$ cat config.mk
export PLATFORM = asap7
export DESIGN_NAME = bitonic_merge_pipe
export DESIGN_NICKNAME = d
export VERILOG_FILES = /design/src/rtl/bitonic_pkg.sv /design/src/rtl/bitonic_merge_stage.sv /design/src/rtl/bitonic_merge_pipe.sv
export SDC_FILE = /design/constraint.sdc
export NUM_CORES = 1
export LEC_CHECK = 0
export BUFFER_PORTS_ARGS = -buffer_cell BUFx2_ASAP7_75t_R
export CORE_MARGIN = 1.2
export CORE_UTILIZATION = 40
export CORNER = BC
export DETAILED_ROUTE_END_ITERATION = 8
export GPL_ROUTABILITY_DRIVEN = 0
export HOLD_SLACK_MARGIN = 2.0
export PLACE_DENSITY = 0.69
export SLEW_MARGIN = 20
export SYNTH_ARGS = -nofsm -noshare
export SYNTH_HDL_FRONTEND = slang
export SYNTH_SLANG_ARGS = --single-unit
$ cat constraint.sdc
# times in ps, capacitances in fF
create_clock -name clk -period 270 [get_ports clk]
set_input_delay 81 -clock clk [delete_from_list [all_inputs] [get_ports clk]]
set_output_delay 81 -clock clk [all_outputs]
set_load 0.5 [all_outputs]
$ cat src/rtl/bitonic_pkg.sv
// Shared types and the compare-exchange primitive for the bitonic merge pipeline.
package bitonic_pkg;

  localparam int MAX_DEPTH    = 6;
  localparam int KEY_MAX_BITS = 64;

  typedef enum logic {
    DIR_ASC  = 1'b0,
    DIR_DESC = 1'b1
  } dir_e;

  typedef logic [KEY_MAX_BITS-1:0] key_t;

  typedef struct packed {
    key_t lo;
    key_t hi;
  } key_pair_t;

  // Equal keys never swap, so the lower index keeps its original element.
  function automatic key_pair_t cmp_swap(input key_t a, input key_t b, input dir_e dir);
    key_pair_t pair;
    logic      swap;
    swap    = (dir == DIR_ASC) ? (a > b) : (a < b);
    pair.lo = swap ? b : a;
    pair.hi = swap ? a : b;
    return pair;
  endfunction

endpackage

$ cat src/rtl/bitonic_merge_stage.sv
// One half-cleaner layer of the bitonic merger followed by its pipeline register.
// Payload lanes exist only when BITONIC_MERGE_PAYLOAD_EN is defined.
module bitonic_merge_stage
  import bitonic_pkg::*;
#(
  parameter int VALUE_BITS = 8,
  parameter int SIZE       = 8,
  parameter int HALF       = 4
`ifdef BITONIC_MERGE_PAYLOAD_EN
  ,
  parameter int PAYLOAD_BITS = 8
`endif
) (
  input  logic                         clk,
  input  logic                         rst_n,
  input  logic                         en,
  input  logic                         in_valid,
  input  logic                         in_dir,
  input  logic [SIZE*VALUE_BITS-1:0]   in_key,
`ifdef BITONIC_MERGE_PAYLOAD_EN
  input  logic [SIZE*PAYLOAD_BITS-1:0] in_payload,
  output logic [SIZE*PAYLOAD_BITS-1:0] out_payload,
`endif
  output logic                         out_valid,
  output logic                         out_dir,
  output logic [SIZE*VALUE_BITS-1:0]   out_key
);

  logic [SIZE*VALUE_BITS-1:0] key_next;
  logic [SIZE*VALUE_BITS-1:0] key_reg;
  logic                       valid_reg;
  logic                       dir_reg;
`ifdef BITONIC_MERGE_PAYLOAD_EN
  logic [SIZE*PAYLOAD_BITS-1:0] payload_next;
  logic [SIZE*PAYLOAD_BITS-1:0] payload_reg;
`endif

  for (genvar gi = 0; gi < SIZE / 2; gi++) begin : g_cx
    // Pair gi maps to element LO of its 2*HALF block and its partner HALF above.
    localparam int LO = (gi / HALF) * 2 * HALF + (gi % HALF);
    localparam int HI = LO + HALF;

    key_t      key_lo;
    key_t      key_hi;
    key_pair_t pair;

    assign key_lo = key_t'(in_key[LO*VALUE_BITS +: VALUE_BITS]);
    assign key_hi = key_t'(in_key[HI*VALUE_BITS +: VALUE_BITS]);
    assign pair   = cmp_swap(key_lo, key_hi, dir_e'(in_dir));

    assign key_next[LO*VALUE_BITS +: VALUE_BITS] = pair.lo[VALUE_BITS-1:0];
    assign key_next[HI*VALUE_BITS +: VALUE_BITS] = pair.hi[VALUE_BITS-1:0];

    if (VALUE_BITS < KEY_MAX_BITS) begin : g_pad
      logic unused_pad;
      assign unused_pad = ^{pair.lo[KEY_MAX_BITS-1:VALUE_BITS],
                            pair.hi[KEY_MAX_BITS-1:VALUE_BITS]};
    end

`ifdef BITONIC_MERGE_PAYLOAD_EN
    logic swapped;
    assign swapped = (pair.lo != key_lo);
    assign payload_next[LO*PAYLOAD_BITS +: PAYLOAD_BITS] = swapped ?
        in_payload[HI*PAYLOAD_BITS +: PAYLOAD_BITS] : in_payload[LO*PAYLOAD_BITS +: PAYLOAD_BITS];
    assign payload_next[HI*PAYLOAD_BITS +: PAYLOAD_BITS] = swapped ?
        in_payload[LO*PAYLOAD_BITS +: PAYLOAD_BITS] : in_payload[HI*PAYLOAD_BITS +: PAYLOAD_BITS];
`endif
  end

  always_ff @(posedge clk) begin
    if (!rst_n) begin
      valid_reg <= 1'b0;
    end else if (en) begin
      valid_reg <= in_valid;
    end
  end

  // Data lanes carry no reset; only the valid bit decides whether they matter.
  always_ff @(posedge clk) begin
    if (en) begin
      dir_reg     <= in_dir;
      key_reg     <= key_next;
`ifdef BITONIC_MERGE_PAYLOAD_EN
      payload_reg <= payload_next;
`endif
    end
  end

  assign out_valid   = valid_reg;
  assign out_dir     = dir_reg;
  assign out_key     = key_reg;
`ifdef BITONIC_MERGE_PAYLOAD_EN
  assign out_payload = payload_reg;
`endif

endmodule

$ cat src/rtl/bitonic_merge_pipe.sv
// Pipelined bitonic merger with valid/ready flow control and per-beat direction.
// Define BITONIC_MERGE_PAYLOAD_EN to carry a payload word alongside every key.
module bitonic_merge_pipe
  import bitonic_pkg::*;
#(
  parameter int  VALUE_BITS   = 8,
  parameter int  DEPTH        = 3,
  parameter int  PAYLOAD_BITS = 8,
  localparam int SIZE         = 1 << DEPTH
) (
  input  logic                         clk,
  input  logic                         rst_n,
  input  logic                         in_valid,
  output logic                         in_ready,
  input  logic                         in_dir,
  input  logic [SIZE*VALUE_BITS-1:0]   in_key,
`ifdef BITONIC_MERGE_PAYLOAD_EN
  input  logic [SIZE*PAYLOAD_BITS-1:0] in_payload,
  output logic [SIZE*PAYLOAD_BITS-1:0] out_payload,
`endif
  output logic                         out_valid,
  input  logic                         out_ready,
  output logic                         out_dir,
  output logic [SIZE*VALUE_BITS-1:0]   out_key
);

  if (DEPTH < 1 || DEPTH > MAX_DEPTH || PAYLOAD_BITS < 1) begin : g_bad_cfg
    $error("bitonic_merge_pipe: DEPTH must be 1..%0d and PAYLOAD_BITS positive", MAX_DEPTH);
  end

  logic [SIZE*VALUE_BITS-1:0] key_chain [DEPTH+1];
  logic [DEPTH:0]             valid_chain;
  logic [DEPTH:0]             dir_chain;
  logic                       adv;
`ifdef BITONIC_MERGE_PAYLOAD_EN
  logic [SIZE*PAYLOAD_BITS-1:0] payload_chain [DEPTH+1];
  assign payload_chain[0] = in_payload;
  assign out_payload      = payload_chain[DEPTH];
`endif

  // One global enable: the whole pipe moves unless the output beat is blocked.
  assign adv            = out_ready | ~valid_chain[DEPTH];
  assign in_ready       = adv;
  assign valid_chain[0] = in_valid & adv;
  assign dir_chain[0]   = in_dir;
  assign key_chain[0]   = in_key;

  for (genvar gi = 0; gi < DEPTH; gi++) begin : g_stage
    bitonic_merge_stage #(
      .VALUE_BITS   (VALUE_BITS),
      .SIZE         (SIZE),
      .HALF         (SIZE >> (gi + 1))
`ifdef BITONIC_MERGE_PAYLOAD_EN
      ,
      .PAYLOAD_BITS (PAYLOAD_BITS)
`endif
    ) u_stage (
      .clk         (clk),
      .rst_n       (rst_n),
      .en          (adv),
      .in_valid    (valid_chain[gi]),
      .in_dir      (dir_chain[gi]),
      .in_key      (key_chain[gi]),
`ifdef BITONIC_MERGE_PAYLOAD_EN
      .in_payload  (payload_chain[gi]),
      .out_payload (payload_chain[gi+1]),
`endif
      .out_valid   (valid_chain[gi+1]),
      .out_dir     (dir_chain[gi+1]),
      .out_key     (key_chain[gi+1])
    );
  end

  assign out_valid = valid_chain[DEPTH];
  assign out_dir   = dir_chain[DEPTH];
  assign out_key   = key_chain[DEPTH];

endmodule

======== Word-level counts from Yosys, hierarchy flattened ========
Cells that the tools add are included.
word-level totals
  output and inout port bits .............. 67
  logic and storage cells ................. 72
  register bits after elaboration ......... 198
  input bits .............................. 69
cells by class
  magnitude comparators ................... 24
  multiplexer cells ....................... 36
  bitwise operators ....................... 3
operators with widths
  operator                       count
  two-way mux 8 bit              24
  greater-than comparator 8 bit  12
  < comparator 8 bit             12
  two-way mux 1 bit              12
  AND 1 bit                      1
  inverter 1 bit                 1
  bitwise OR 1 bit               1

======== Depth between registers and ports, before layout ========
Gate-level depths: netlist of run 1.
  depth after elaboration ................. 3
  gate-level depth with buffers ........... 10
  gate-level depth less buffers ........... 7

======== Cells and area by module ========
From an unflattened synthesis of run 1, not the netlist that was laid out.
unflattened totals
  cell total of the unflattened synthesis .. 1,667
  area total of the unflattened synthesis .. 209.369 um^2
modules (own cells, without submodules)
  module                                     cells each  sequential area each (um^2)  instances  area each (um^2)
  bitonic_merge_stage at g_stage[2].u_stage  585         19.246                       1          74.343
  bitonic_merge_stage at g_stage[0].u_stage  558         19.246                       1          67.739
  bitonic_merge_stage at g_stage[1].u_stage  521         19.246                       1          67.039
  bitonic_merge_pipe                         3           0.000                        1          0.248

======== Worst setup path before layout of run 1 ========
Ideal clock, no wire load.
  kind .................................... input to register
  start ................................... in in_key[38]
  end ..................................... reg g_stage[0].u_stage.key_reg[6]
  data arrival time ....................... 269.4 ps
  library setup time ...................... 15.4 ps
  path buffers ............................ 1
  stages on the path ...................... 8
  slack ................................... -14.7 ps
  data required time ...................... 254.6 ps
  path through ............................ XNOR2x2 > OA211x2 > OA211x2 > OA31x2 > OA221x2 > NOR3x2 > BUFx3 > AO221x1
on the way
  cells in the longest elaborated chain, start to end .. 3
  elaborated cells on any way between the ends .. 4
  classes of those cells .................. order compare (2); mux (2)
ends and longest elaborated chain
  item                                                                        RTL line                   source
  start: declaration                                                          bitonic_merge_pipe.sv:16   input logic [SIZE*VALUE_BITS-1:0] in_key,
  greater-than comparator 8 bit / < comparator 8 bit (equally long branches)  bitonic_pkg.sv:23          swap = (dir == DIR_ASC) ? (a > b) : (a < b);
  two-way mux 1 bit                                                           bitonic_pkg.sv:23
  two-way mux 8 bit *                                                         bitonic_pkg.sv:24          pair.lo = swap ? b : a;
  end signal: assignment                                                      bitonic_merge_stage.sv:82  key_reg <= key_next;
  end: declaration                                                            bitonic_merge_stage.sv:30  logic [SIZE*VALUE_BITS-1:0] key_reg;
Every way passes the cells marked *; elsewhere a longest branch is shown, timed or not.
A chain may end at the register's enable or synchronous reset.

======== Worst setup path after layout of run 1 ========
  start ................................... reg g_stage[0].u_stage.key_reg[55]
  end ..................................... reg g_stage[1].u_stage.key_reg[55]
on the way
  cells in the longest elaborated chain, start to end .. 3
  elaborated cells on any way between the ends .. 4
  classes of those cells .................. order compare (2); mux (2)
ends and longest elaborated chain
  item                                                                        RTL line                   source
  greater-than comparator 8 bit / < comparator 8 bit (equally long branches)  bitonic_pkg.sv:23
  two-way mux 1 bit                                                           bitonic_pkg.sv:23
  two-way mux 8 bit *                                                         bitonic_pkg.sv:25          pair.hi = swap ? a : b;
  end signal: assignment                                                      bitonic_merge_stage.sv:82
  end: declaration                                                            bitonic_merge_stage.sv:30
Marks and branches as above.

==> results of run 1 <==
## flip-flops by register name (all words and copies together) (netlist names)
| name | count |
|---|---|
| g_stage.u_stage.out_key | 192 |
| g_stage.u_stage.out_dir | 3 |
| g_stage.u_stage.out_valid | 3 |
## power breakdown
group | switching [mW] | internal, mW | total, mW | leakage (nW)
combinational | 1.23 | 1.38 | 2.61 | 77.7
clock | 0.466 | 0.565 | 1.03 | 5.82
sequential | 0.439 | 1.83 | 2.27 | 29.8
## final cells by class
class | instances | area share [%]
tap | 154 | 2.222
sequential | 198 | 28.57
timing repair buffer | 270 | 11.26
clock inverter | 10 | 0.8657
inverter | 201 | 4.364
multi-input combinational | 722 | 50.23
clock buffer | 22 | 2.489
## worst max-delay path: stages, from the launching register on
cell	delay, ps
DFFHQNx1	51
XOR2x2	25
AO211x2	18
OR3x1	23
OR5x1	27
OA211x2	43
NOR3x2	38
AOI221x1	26
## how the worst max path moves through the flow
stage,end,slack [ps]
final,g_stage[1].u_stage.out_key[55],3
after detailed placement,g_stage[0].u_stage.out_key[35],-42
after global routing,g_stage[1].u_stage.out_key[50],4
after global placement,g_stage[0].u_stage.out_key[5],-39
after floorplan,g_stage[0].u_stage.out_key[6],-14
after CTS,g_stage[1].u_stage.out_key[46],5
## routing by layer
metal,GRT usage [%],vias to the layer above
M7,0,-
M5,2.157,0
M6,0,0
M4,2.497,103
M3,17.30,878
M2,22.30,7222
M1,-,4962
## synthesized netlist by cell type (3+ instances only)
cell type and number:
NAND2x1 20, BUFx6f 5, AO211x2 6, AOI221x1 136, AND5x1 3, OR5x1 9
NAND3x1 3, AND3x1 48, NOR3x2 9, OA22x2 5, NOR3x1 9, AOI22x1 12
AND2x2 62, XOR2x2 56, OAI21x1 11, OR2x2 9, DFFHQNx1 198, OA211x2 170
OA21x2 9, AO221x1 79, XNOR2x2 17, MAJx2 11, AO22x1 11, BUFx2 76
NOR2x1 4, AOI21x1 8, BUFx3 13, OA31x2 5, INVx1 201, AO21x1 5
OR3x1 4
## kinds of logic after synthesis
logic type      after synthesis  share of synthesized area (%)
flops                       198                          32.88
simple gates                180                          10.71
xor+xnor                     73                          6.668
buf+inv                     297                          9.433
fa+ha+maj                    11                         0.8221
compound gates              458                          39.48
## repair_timing
action                     4_1_cts  5_1_grt
setup endpoints to repair        0       20
resized for setup                0        0
setup buffers                    0        6
## layout by cell type (no fill, tap or decap), types with 11 or more instances in the layout
cell type / netlist / layout
MAJx2: 11 / 11
BUFx6f: 5 / 19
INVx1: 201 / 200
DFFHQNx1: 198 / 198
OAI21x1: 11 / 11
AO221x1: 79 / 79
AND2x2: 62 / 62
XOR2x2: 56 / 56
XNOR2x2: 17 / 17
AO22x1: 11 / 11
AOI221x1: 136 / 136
BUFx3: 13 / 116
AND3x1: 48 / 48
NAND2x1: 20 / 17
AOI22x1: 12 / 12
BUFx10: 0 / 16
BUFx2: 76 / 135
OA211x2: 170 / 170
## through the flow
step                      hold slack, ps  cells
after floorplan                    40.41   1217
after global placement             41.97   1539
after detailed placement           41.52   1539
after CTS                          25.42   1571
after global routing               17.48   1577
final                              23.10   1577
==> reports/qor.yml, run 1 <==
dr.first_iter.drc_count: 564
fin_ws_ps: 2.530
status: "complete, no violations"
viasPerCell: 8.348
critical_path.max_fanout: 17
dr_wl_m4_um: 429
nNetsFinal: 1479
multiInputGateArea_um2: 101.5
min-delay-start: "rst_n"
grt_start_max_net_pins: 53
slew_violations: 0
gr-total-overflow: 0
setup.worst_path.start_class: "flip-flop"
r2r_slack_ps: 3
postSynthAreaPerCell_um2: 0.1443
cts_buffers: 17
antenna_cells: 0
seqCellArea_um2: 57.74
hold_class: "input port to flip-flop"
worstHoldEndpoint: "g_stage[2].u_stage.out_valid"
synth_cell_types: 34
cts_tree: "built"
min_period_ps: 267.5
peakVddDrop_v: 0.008887
rows: 77
crit_required_ps: 328
top_layer_used: "M5"
dp_hpwl_um: 3172
dieArea_um2: 545.3
wl_um: 4164
syn_inst: 1217
synthFlopType: "DFFHQNx1"
syn-num-nets: 1286
nFillCells: 2005
r2r-end: "g_stage[1].u_stage.out_key[55]"
cts_root_buf: "BUFx4"
core_area_um2: 434.5
dr.pass1.iters: 4
syn_area_um2: 175.6
p_leak_nw: 113.3
grt_usage_pct: 9.067
synth-async-reset-ratio_pct: 0
grt_pass1_wl_um: 6311
cts_max_path_buffers: 2
finalPower_mw: 5.911
fin_crit_sh_pct: 99.06
seq_area_frac_synth_pct: 32.88
ys_top_cells_by_area: "DFFHQNx1 (33%), AOI221x1 (16%), OA211x2 (11%)"
io_pins: 136
clock_latency_ps: 70
fin_area_um2: 202.1
fmax_mhz: 3739
ys_seq_elements: 198
die_h_um: 23.35
cap_violations: 0
hold_depth: 2
end_kind: "flip-flop"
critPathKind: "flip-flop to flip-flop"
route.m3.wl_um: 1963
grt_pass1_vias: 11550
synth_top_cell_by_area: "DFFHQNx1"
initial_core_util_pct: 40.41
slew-limit-headroom_pct: 67.74
area_growth_pct: 15.10
ant_nets: 0
cts.htree.levels: 4
powerDensity_nw_per_um2: 29250
setup_violations: 0
cts_hold_buf: 0
rsz0062_at_grt: "no"
finalClockSkew_ps: 10.46
via_count: 13170
post_route_cells_drive_above_1_share_pct: 46.87
io_buffers: 135
tightest_slew_ps: 103.2
finish.utilization_pct: 46.52
rr_worst_depth: 7
startpoint: "g_stage[0].u_stage.out_key[55]"
pre_cts_slack_ps: -42.19
dieWidth_um: 23.35
dpl-instance-area_um2: 194.6
hold_viol: 0
post_drt_wl_per_cell_um: 2.640
drc: 0
path_clk_slew_ps: 17
synth_top_area_share_pct: 32.88
ys_warn_count: 1
cts.sinks: 198
cp_data_arrival_time_ps: 325
fin_tns_setup_ps: 0
r2r_start: "g_stage[0].u_stage.out_key[55]"
m2_length_um: 1649
Note: power is estimated with default switching activity, not from simulation.
==> run 2: changes to the inputs <==
- SETUP_SLACK_MARGIN: unset -> 40.0
==> reports/qor.yml, run 2 (synthesis gave the netlist of run 1 again) <==
hold_viol: 0  # unchanged
die_h_um: 23.35  # unchanged
wl_um: 4329  # +4.0%
grt_pass1_wl_um: 6554  # +3.9%
cts_tree: "built"
critPathKind: "flip-flop to flip-flop"
cts.htree.levels: 4  # unchanged
cts_root_buf: "BUFx4"
io_buffers: 135  # unchanged
p_seq_share_pct: 37.5  # -0.9 points
final_cell_mix: "INVx1 (200), DFFHQNx1 (180), OA211x2 (173)"
nNetsFinal: 1545  # +4.5%
fmax_mhz: 4006  # +7.1%
hold_class: "input port to flip-flop"
cts_hold_buf: 0  # unchanged
cts.sinks: 198  # unchanged
core_area_um2: 434.5  # unchanged
critical_path.max_fanout: 8  # -9
largest_register_ffs: 192  # unchanged
rows: 77  # unchanged
slew_violations: 0  # unchanged
fin_area_um2: 209.2  # +3.5%
switching_share_pct: 35.87  # -0.17 points
end_kind: "flip-flop"
fin_tns_setup_ps: 0  # unchanged
peakVddDrop_v: 0.009348  # +5.2%
hold-worst-slack_ps: 27.96  # +4.864 ps
internal_power_mw: 3.904  # +3.3%
post_route_cells_drive_above_1_share_pct: 50.30  # +3.4 points
p_clk_share_pct: 15.2  # -2.3 points
tightest_slew_ps: 138.5  # +35.29 ps
dieArea_um2: 545.3  # unchanged
combPwrFrac_pct: 47.2  # +3.1 points
gr-total-overflow: 0  # unchanged
finalPower_mw: 6.088  # +3.0%
cp_data_arrival_time_ps: 302  # -23 ps
cap_violations: 0  # unchanged
grt_pass1_vias: 12180  # +5.4%
slew-limit-headroom_pct: 56.71  # -11 points
drc: 0  # unchanged
p_leak_nw: 120.7  # +6.5%
fin_crit_sh_pct: 92.46  # -6.6 points
post_drt_wl_per_cell_um: 2.635  # -0.21%
setup.worst_path.start_class: "flip-flop"
setup_violations: 0  # unchanged
viasPerCell: 8.292  # -0.68%
powerDensity_nw_per_um2: 29100  # -0.50%
finish.utilization_pct: 48.15  # +1.6 points
cts_max_path_buffers: 2  # unchanged
antenna_cells: 0  # unchanged
dpl-instance-area_um2: 194.2  # -0.22%
dr.first_iter.drc_count: 654  # +16%
clock_latency_ps: 67  # -3 ps
status: "complete, no violations"
dr.pass1.iters: 4  # unchanged
io_pins: 136  # unchanged
rsz0062_at_grt: "yes"
ant_nets: 0  # unchanged
grt_usage_pct: 9.389  # +0.32 points
initial_core_util_pct: 40.41  # unchanged
min_period_ps: 249.6  # -17.83 ps
nFillCells: 1993  # -0.60%
dieWidth_um: 23.35  # unchanged
path_clk_slew_ps: 15  # -2 ps
grt_start_max_net_pins: 73  # +38%
area_growth_pct: 19.14
via_count: 13620  # +3.5%
crit_required_ps: 323  # -5 ps
finalClockSkew_ps: 5.475  # -4.986 ps
switchingPower_mw: 2.184  # +2.5%
dp_hpwl_um: 3166  # -0.16%
final_common_cell: "INVx1"
cts_buffers: 17  # unchanged
-- run 2: path summary, 6_finish.rpt --
check / endpoint / from / slack (ps) / cells after the start
max reg2reg: g_stage[1].u_stage.out_key[63] / g_stage[0].u_stage.out_key[63] / 20 / 8
min: g_stage[2].u_stage.out_valid / rst_n / 28 / 2
min reg2reg: g_stage[2].u_stage.out_key[5] / g_stage[2].u_stage.out_key[5] / 42 / 1
max: g_stage[1].u_stage.out_key[63] / g_stage[0].u_stage.out_key[63] / 20 / 8
-- run 2: routing by layer --
metal  GRT usage, %  wire length (um)
M2            22.15              1636
M3            18.08              2065
M4            2.819               459
M5            2.832               167
M6                0                 0
M7                0                 0
-- run 2: layout make-up --
class | count | area [um2] | area share, %
clock buffer | 23 | 4.374 | 2.091
clock inverter | 9 | 1.210 | 0.5785
inverter | 201 | 8.850 | 4.231
multi-input combinational | 727 | 102.2 | 48.85
sequential | 198 | 58.00 | 27.73
tap | 154 | 4.491 | 2.147
timing repair buffer | 330 | 30.02 | 14.35
timing repair inverter | 1 | 0.05832 | 0.02788
-- run 2: stage by stage --
step,instances,setup WS [ps]
floorplan,1217,-14.33
global placement,1532,-32.26
detailed placement,1532,-33.86
CTS,1606,23.19
global route,1643,15.59
finish,1643,20.36
-- run 2: worst max-delay path, stage by stage (launching register included) --
cell,delay (ps)
DFFHQNx2,50
OR2x2,20
AO221x1,24
OR3x1,26
OR5x1,26
OA211x2,35
BUFx6f,18
OA211x2,23
AOI221x1,12
-- run 2: power by group through the flow --
stage                     clock network, mW  registers (mW)  logic [mW]
after floorplan                           0            2.29        2.03
after global placement                    0            2.33        2.50
after detailed placement                  0            2.33        2.52
after CTS                             0.935            2.29        2.71
after global routing                  0.968            2.31        3.00
final                                 0.928            2.28        2.88
-- run 2: what timing repair did --
action,4_1_cts,5_1_grt
resized for setup,42,24
endpoints found under the setup margin,142,139
gates cloned,10,3
setup buffers,32,34
pin swaps,22,34
==> run 3: changes to the inputs <==
- CORE_ASPECT_RATIO: unset -> 1.1
==> reports/qor.yml, run 3 (synthesis gave the netlist of run 1 again) <==
post_drt_wl_per_cell_um: 2.563  # -2.7%
worstHoldEndpoint: "g_stage[2].u_stage.out_valid"
grt_usage_pct: 9.130  # -0.26 points
via_count: 13420  # -1.5%
rows: 80  # +3.9%
dr.first_iter.drc_count: 499  # -24%
dieWidth_um: 22.38  # -4.2%
finalClockSkew_ps: 7.194  # +1.719 ps
ant_nets: 0  # unchanged
cap_violations: 0  # unchanged
cts.sinks: 198  # unchanged
nFillCells: 2034  # +2.1%
r2r_start: "g_stage[2].u_stage.out_valid"
slew-limit-headroom_pct: 41.10  # -16 points
core_area_um2: 430.4  # -0.94%
hold_viol: 0  # unchanged
min_period_ps: 261.0  # +11.31 ps
powerDensity_nw_per_um2: 30010  # +3.1%
antenna_cells: 0  # unchanged
drc: 0  # unchanged
crit_required_ps: 315  # -7 ps
critPathSlowestCell: "BUFx3"
setup_violations: 0  # unchanged
hold_class: "input port to flip-flop"
setup.worst_path.start_class: "flip-flop"
grt_pass1_wl_um: 6455  # -1.5%
initial_core_util_pct: 40.80  # +0.38 points
grt_pass1_vias: 12110  # -0.57%
min-delay-start: "rst_n"
finish.utilization_pct: 49.16  # +1.0 points
dieArea_um2: 545.4  # about the same
fin_crit_sh_pct: 96.65  # +4.2 points
r2r_slack_ps: 9  # -11 ps
nNetsFinal: 1545  # unchanged
dp_hpwl_um: 3202  # +1.1%
fin_tns_setup_ps: 0  # unchanged
hold-worst-slack_ps: 32.36  # +4.399 ps
io_pins: 136  # unchanged
tightest_slew_ps: 188.5  # +49.96 ps
gr-total-overflow: 0  # unchanged
fmax_mhz: 3832  # -4.3%
wl_um: 4226  # -2.4%
p_leak_nw: 121.9  # +0.96%
post_route_cells_drive_above_1_share_pct: 50.57  # +0.27 points
r2r-end: "g_stage[2].u_stage.out_key[55]"
end_kind: "flip-flop"
critPathKind: "flip-flop to flip-flop"
critical_path.cell_chain: "NOR2x2 > BUFx3 > BUFx3 > BUFx24 > BUFx3 > AOI221x1"
finalPower_mw: 6.349  # +4.3%
path_clk_slew_ps: 13  # -2 ps
largest_register_ffs: 192  # unchanged
rsz0062_at_grt: "yes"
grt_start_max_net_pins: 94  # +29%
cp_data_arrival_time_ps: 306  # +4 ps
clock_latency_ps: 63  # -4 ps
crit_top_cell: "BUFx3"
cts_max_path_buffers: 2  # unchanged
path_delay_family: "buffers and inverters"
slew_violations: 0  # unchanged
peakVddDrop_v: 0.01005  # +7.5%
cts_hold_buf: 0  # unchanged
cts_root_buf: "BUFx8"
viasPerCell: 8.136  # -1.9%
area_growth_pct: 20.49
status: "complete, no violations"
die_h_um: 24.37  # +4.4%
dr.pass1.iters: 7  # +3
cts_buffers: 17  # unchanged
max_stage_delay_ps: 59  # +10 ps
cts.htree.levels: 4  # unchanged
rr_worst_depth: 6  # -2
critical_path.max_fanout: 94  # +86
cts_tree: "built"
io_buffers: 135  # unchanged
hold_depth: 2  # unchanged
final_cell_mix: "INVx1 (200), DFFHQNx1 (179), OA211x2 (170)"
critPathBufInv: 4  # +3
final_common_cell: "INVx1"
## run 3: cell count changes in the layout (fill, tap and decap cells not counted), moves of 3 or more
cell     change
BUFx10      -16
BUFx16f     +16
BUFx2        +4
BUFx6f       -3
INVx5        -4
NOR3x1       -3
OA211x2      -3
## run 3: repair_timing
action                     in CTS  in global routing
pin swaps                      44                 25
setup endpoints to repair     145                145
setup buffers                  33                 21
cloned                          6                  2
resized for setup              49                 11
## run 3: power breakdown
| group | switching [mW] | internal (mW) |
|---|---|---|
| Sequential | 0.421 | 1.85 |
| Combinational | 1.30 | 1.58 |
| Clock | 0.506 | 0.689 |
## run 3: through the flow
| stage | cells | setup slack, ps | cell area [um2] |
|---|---|---|---|
| after floorplan | 1217 | -14.33 | 177.3 |
| after global placement | 1555 | -32.29 | 195.7 |
| after detailed placement | 1555 | -34.96 | 195.7 |
| after CTS | 1626 | 21.24 | 209.2 |
| after global routing | 1649 | 12.13 | 211.6 |
| final | 1649 | 9.046 | 211.6 |
## run 3: layout make-up
| cell class | instances | area (um2) | share of cell area, % |
|---|---|---|---|
| Clock buffer | 21 | 6.167 | 2.915 |
| Clock inverter | 11 | 1.823 | 0.8614 |
| Inverter | 201 | 8.850 | 4.183 |
| Multi-Input combinational cell | 724 | 102.2 | 48.29 |
| Sequential cell | 198 | 58.01 | 27.42 |
| Tap cell | 160 | 4.666 | 2.205 |
| Timing Repair Buffer | 334 | 29.87 | 14.12 |
## run 3: worst max path at each step
| stage | start | end | cells after the start |
|---|---|---|---|
| 6_report | g_stage[2].u_stage.out_valid | g_stage[2].u_stage.out_key[55] | 6 |
| 5_1_grt | g_stage[2].u_stage.out_valid | g_stage[2].u_stage.out_key[54] | 6 |
| 4_1_cts | g_stage[1].u_stage.out_key[63] | g_stage[2].u_stage.out_key[54] | 8 |
| 3_5_place_dp | in_key[6] | g_stage[0].u_stage.out_key[35] | 8 |
| 3_3_place_gp | in_key[6] | g_stage[0].u_stage.out_key[37] | 8 |
| 2_1_floorplan | in_key[38] | g_stage[0].u_stage.out_key[6] | 8 |
## run 3: routing by layer
metal | routed length (um) | track usage (%)
M3 | 2032 | 17.95
M6 | 8 | 0.4685
M5 | 99 | 2.203
M7 | 0 | 0
M4 | 420 | 2.399
M2 | 1664 | 21.66
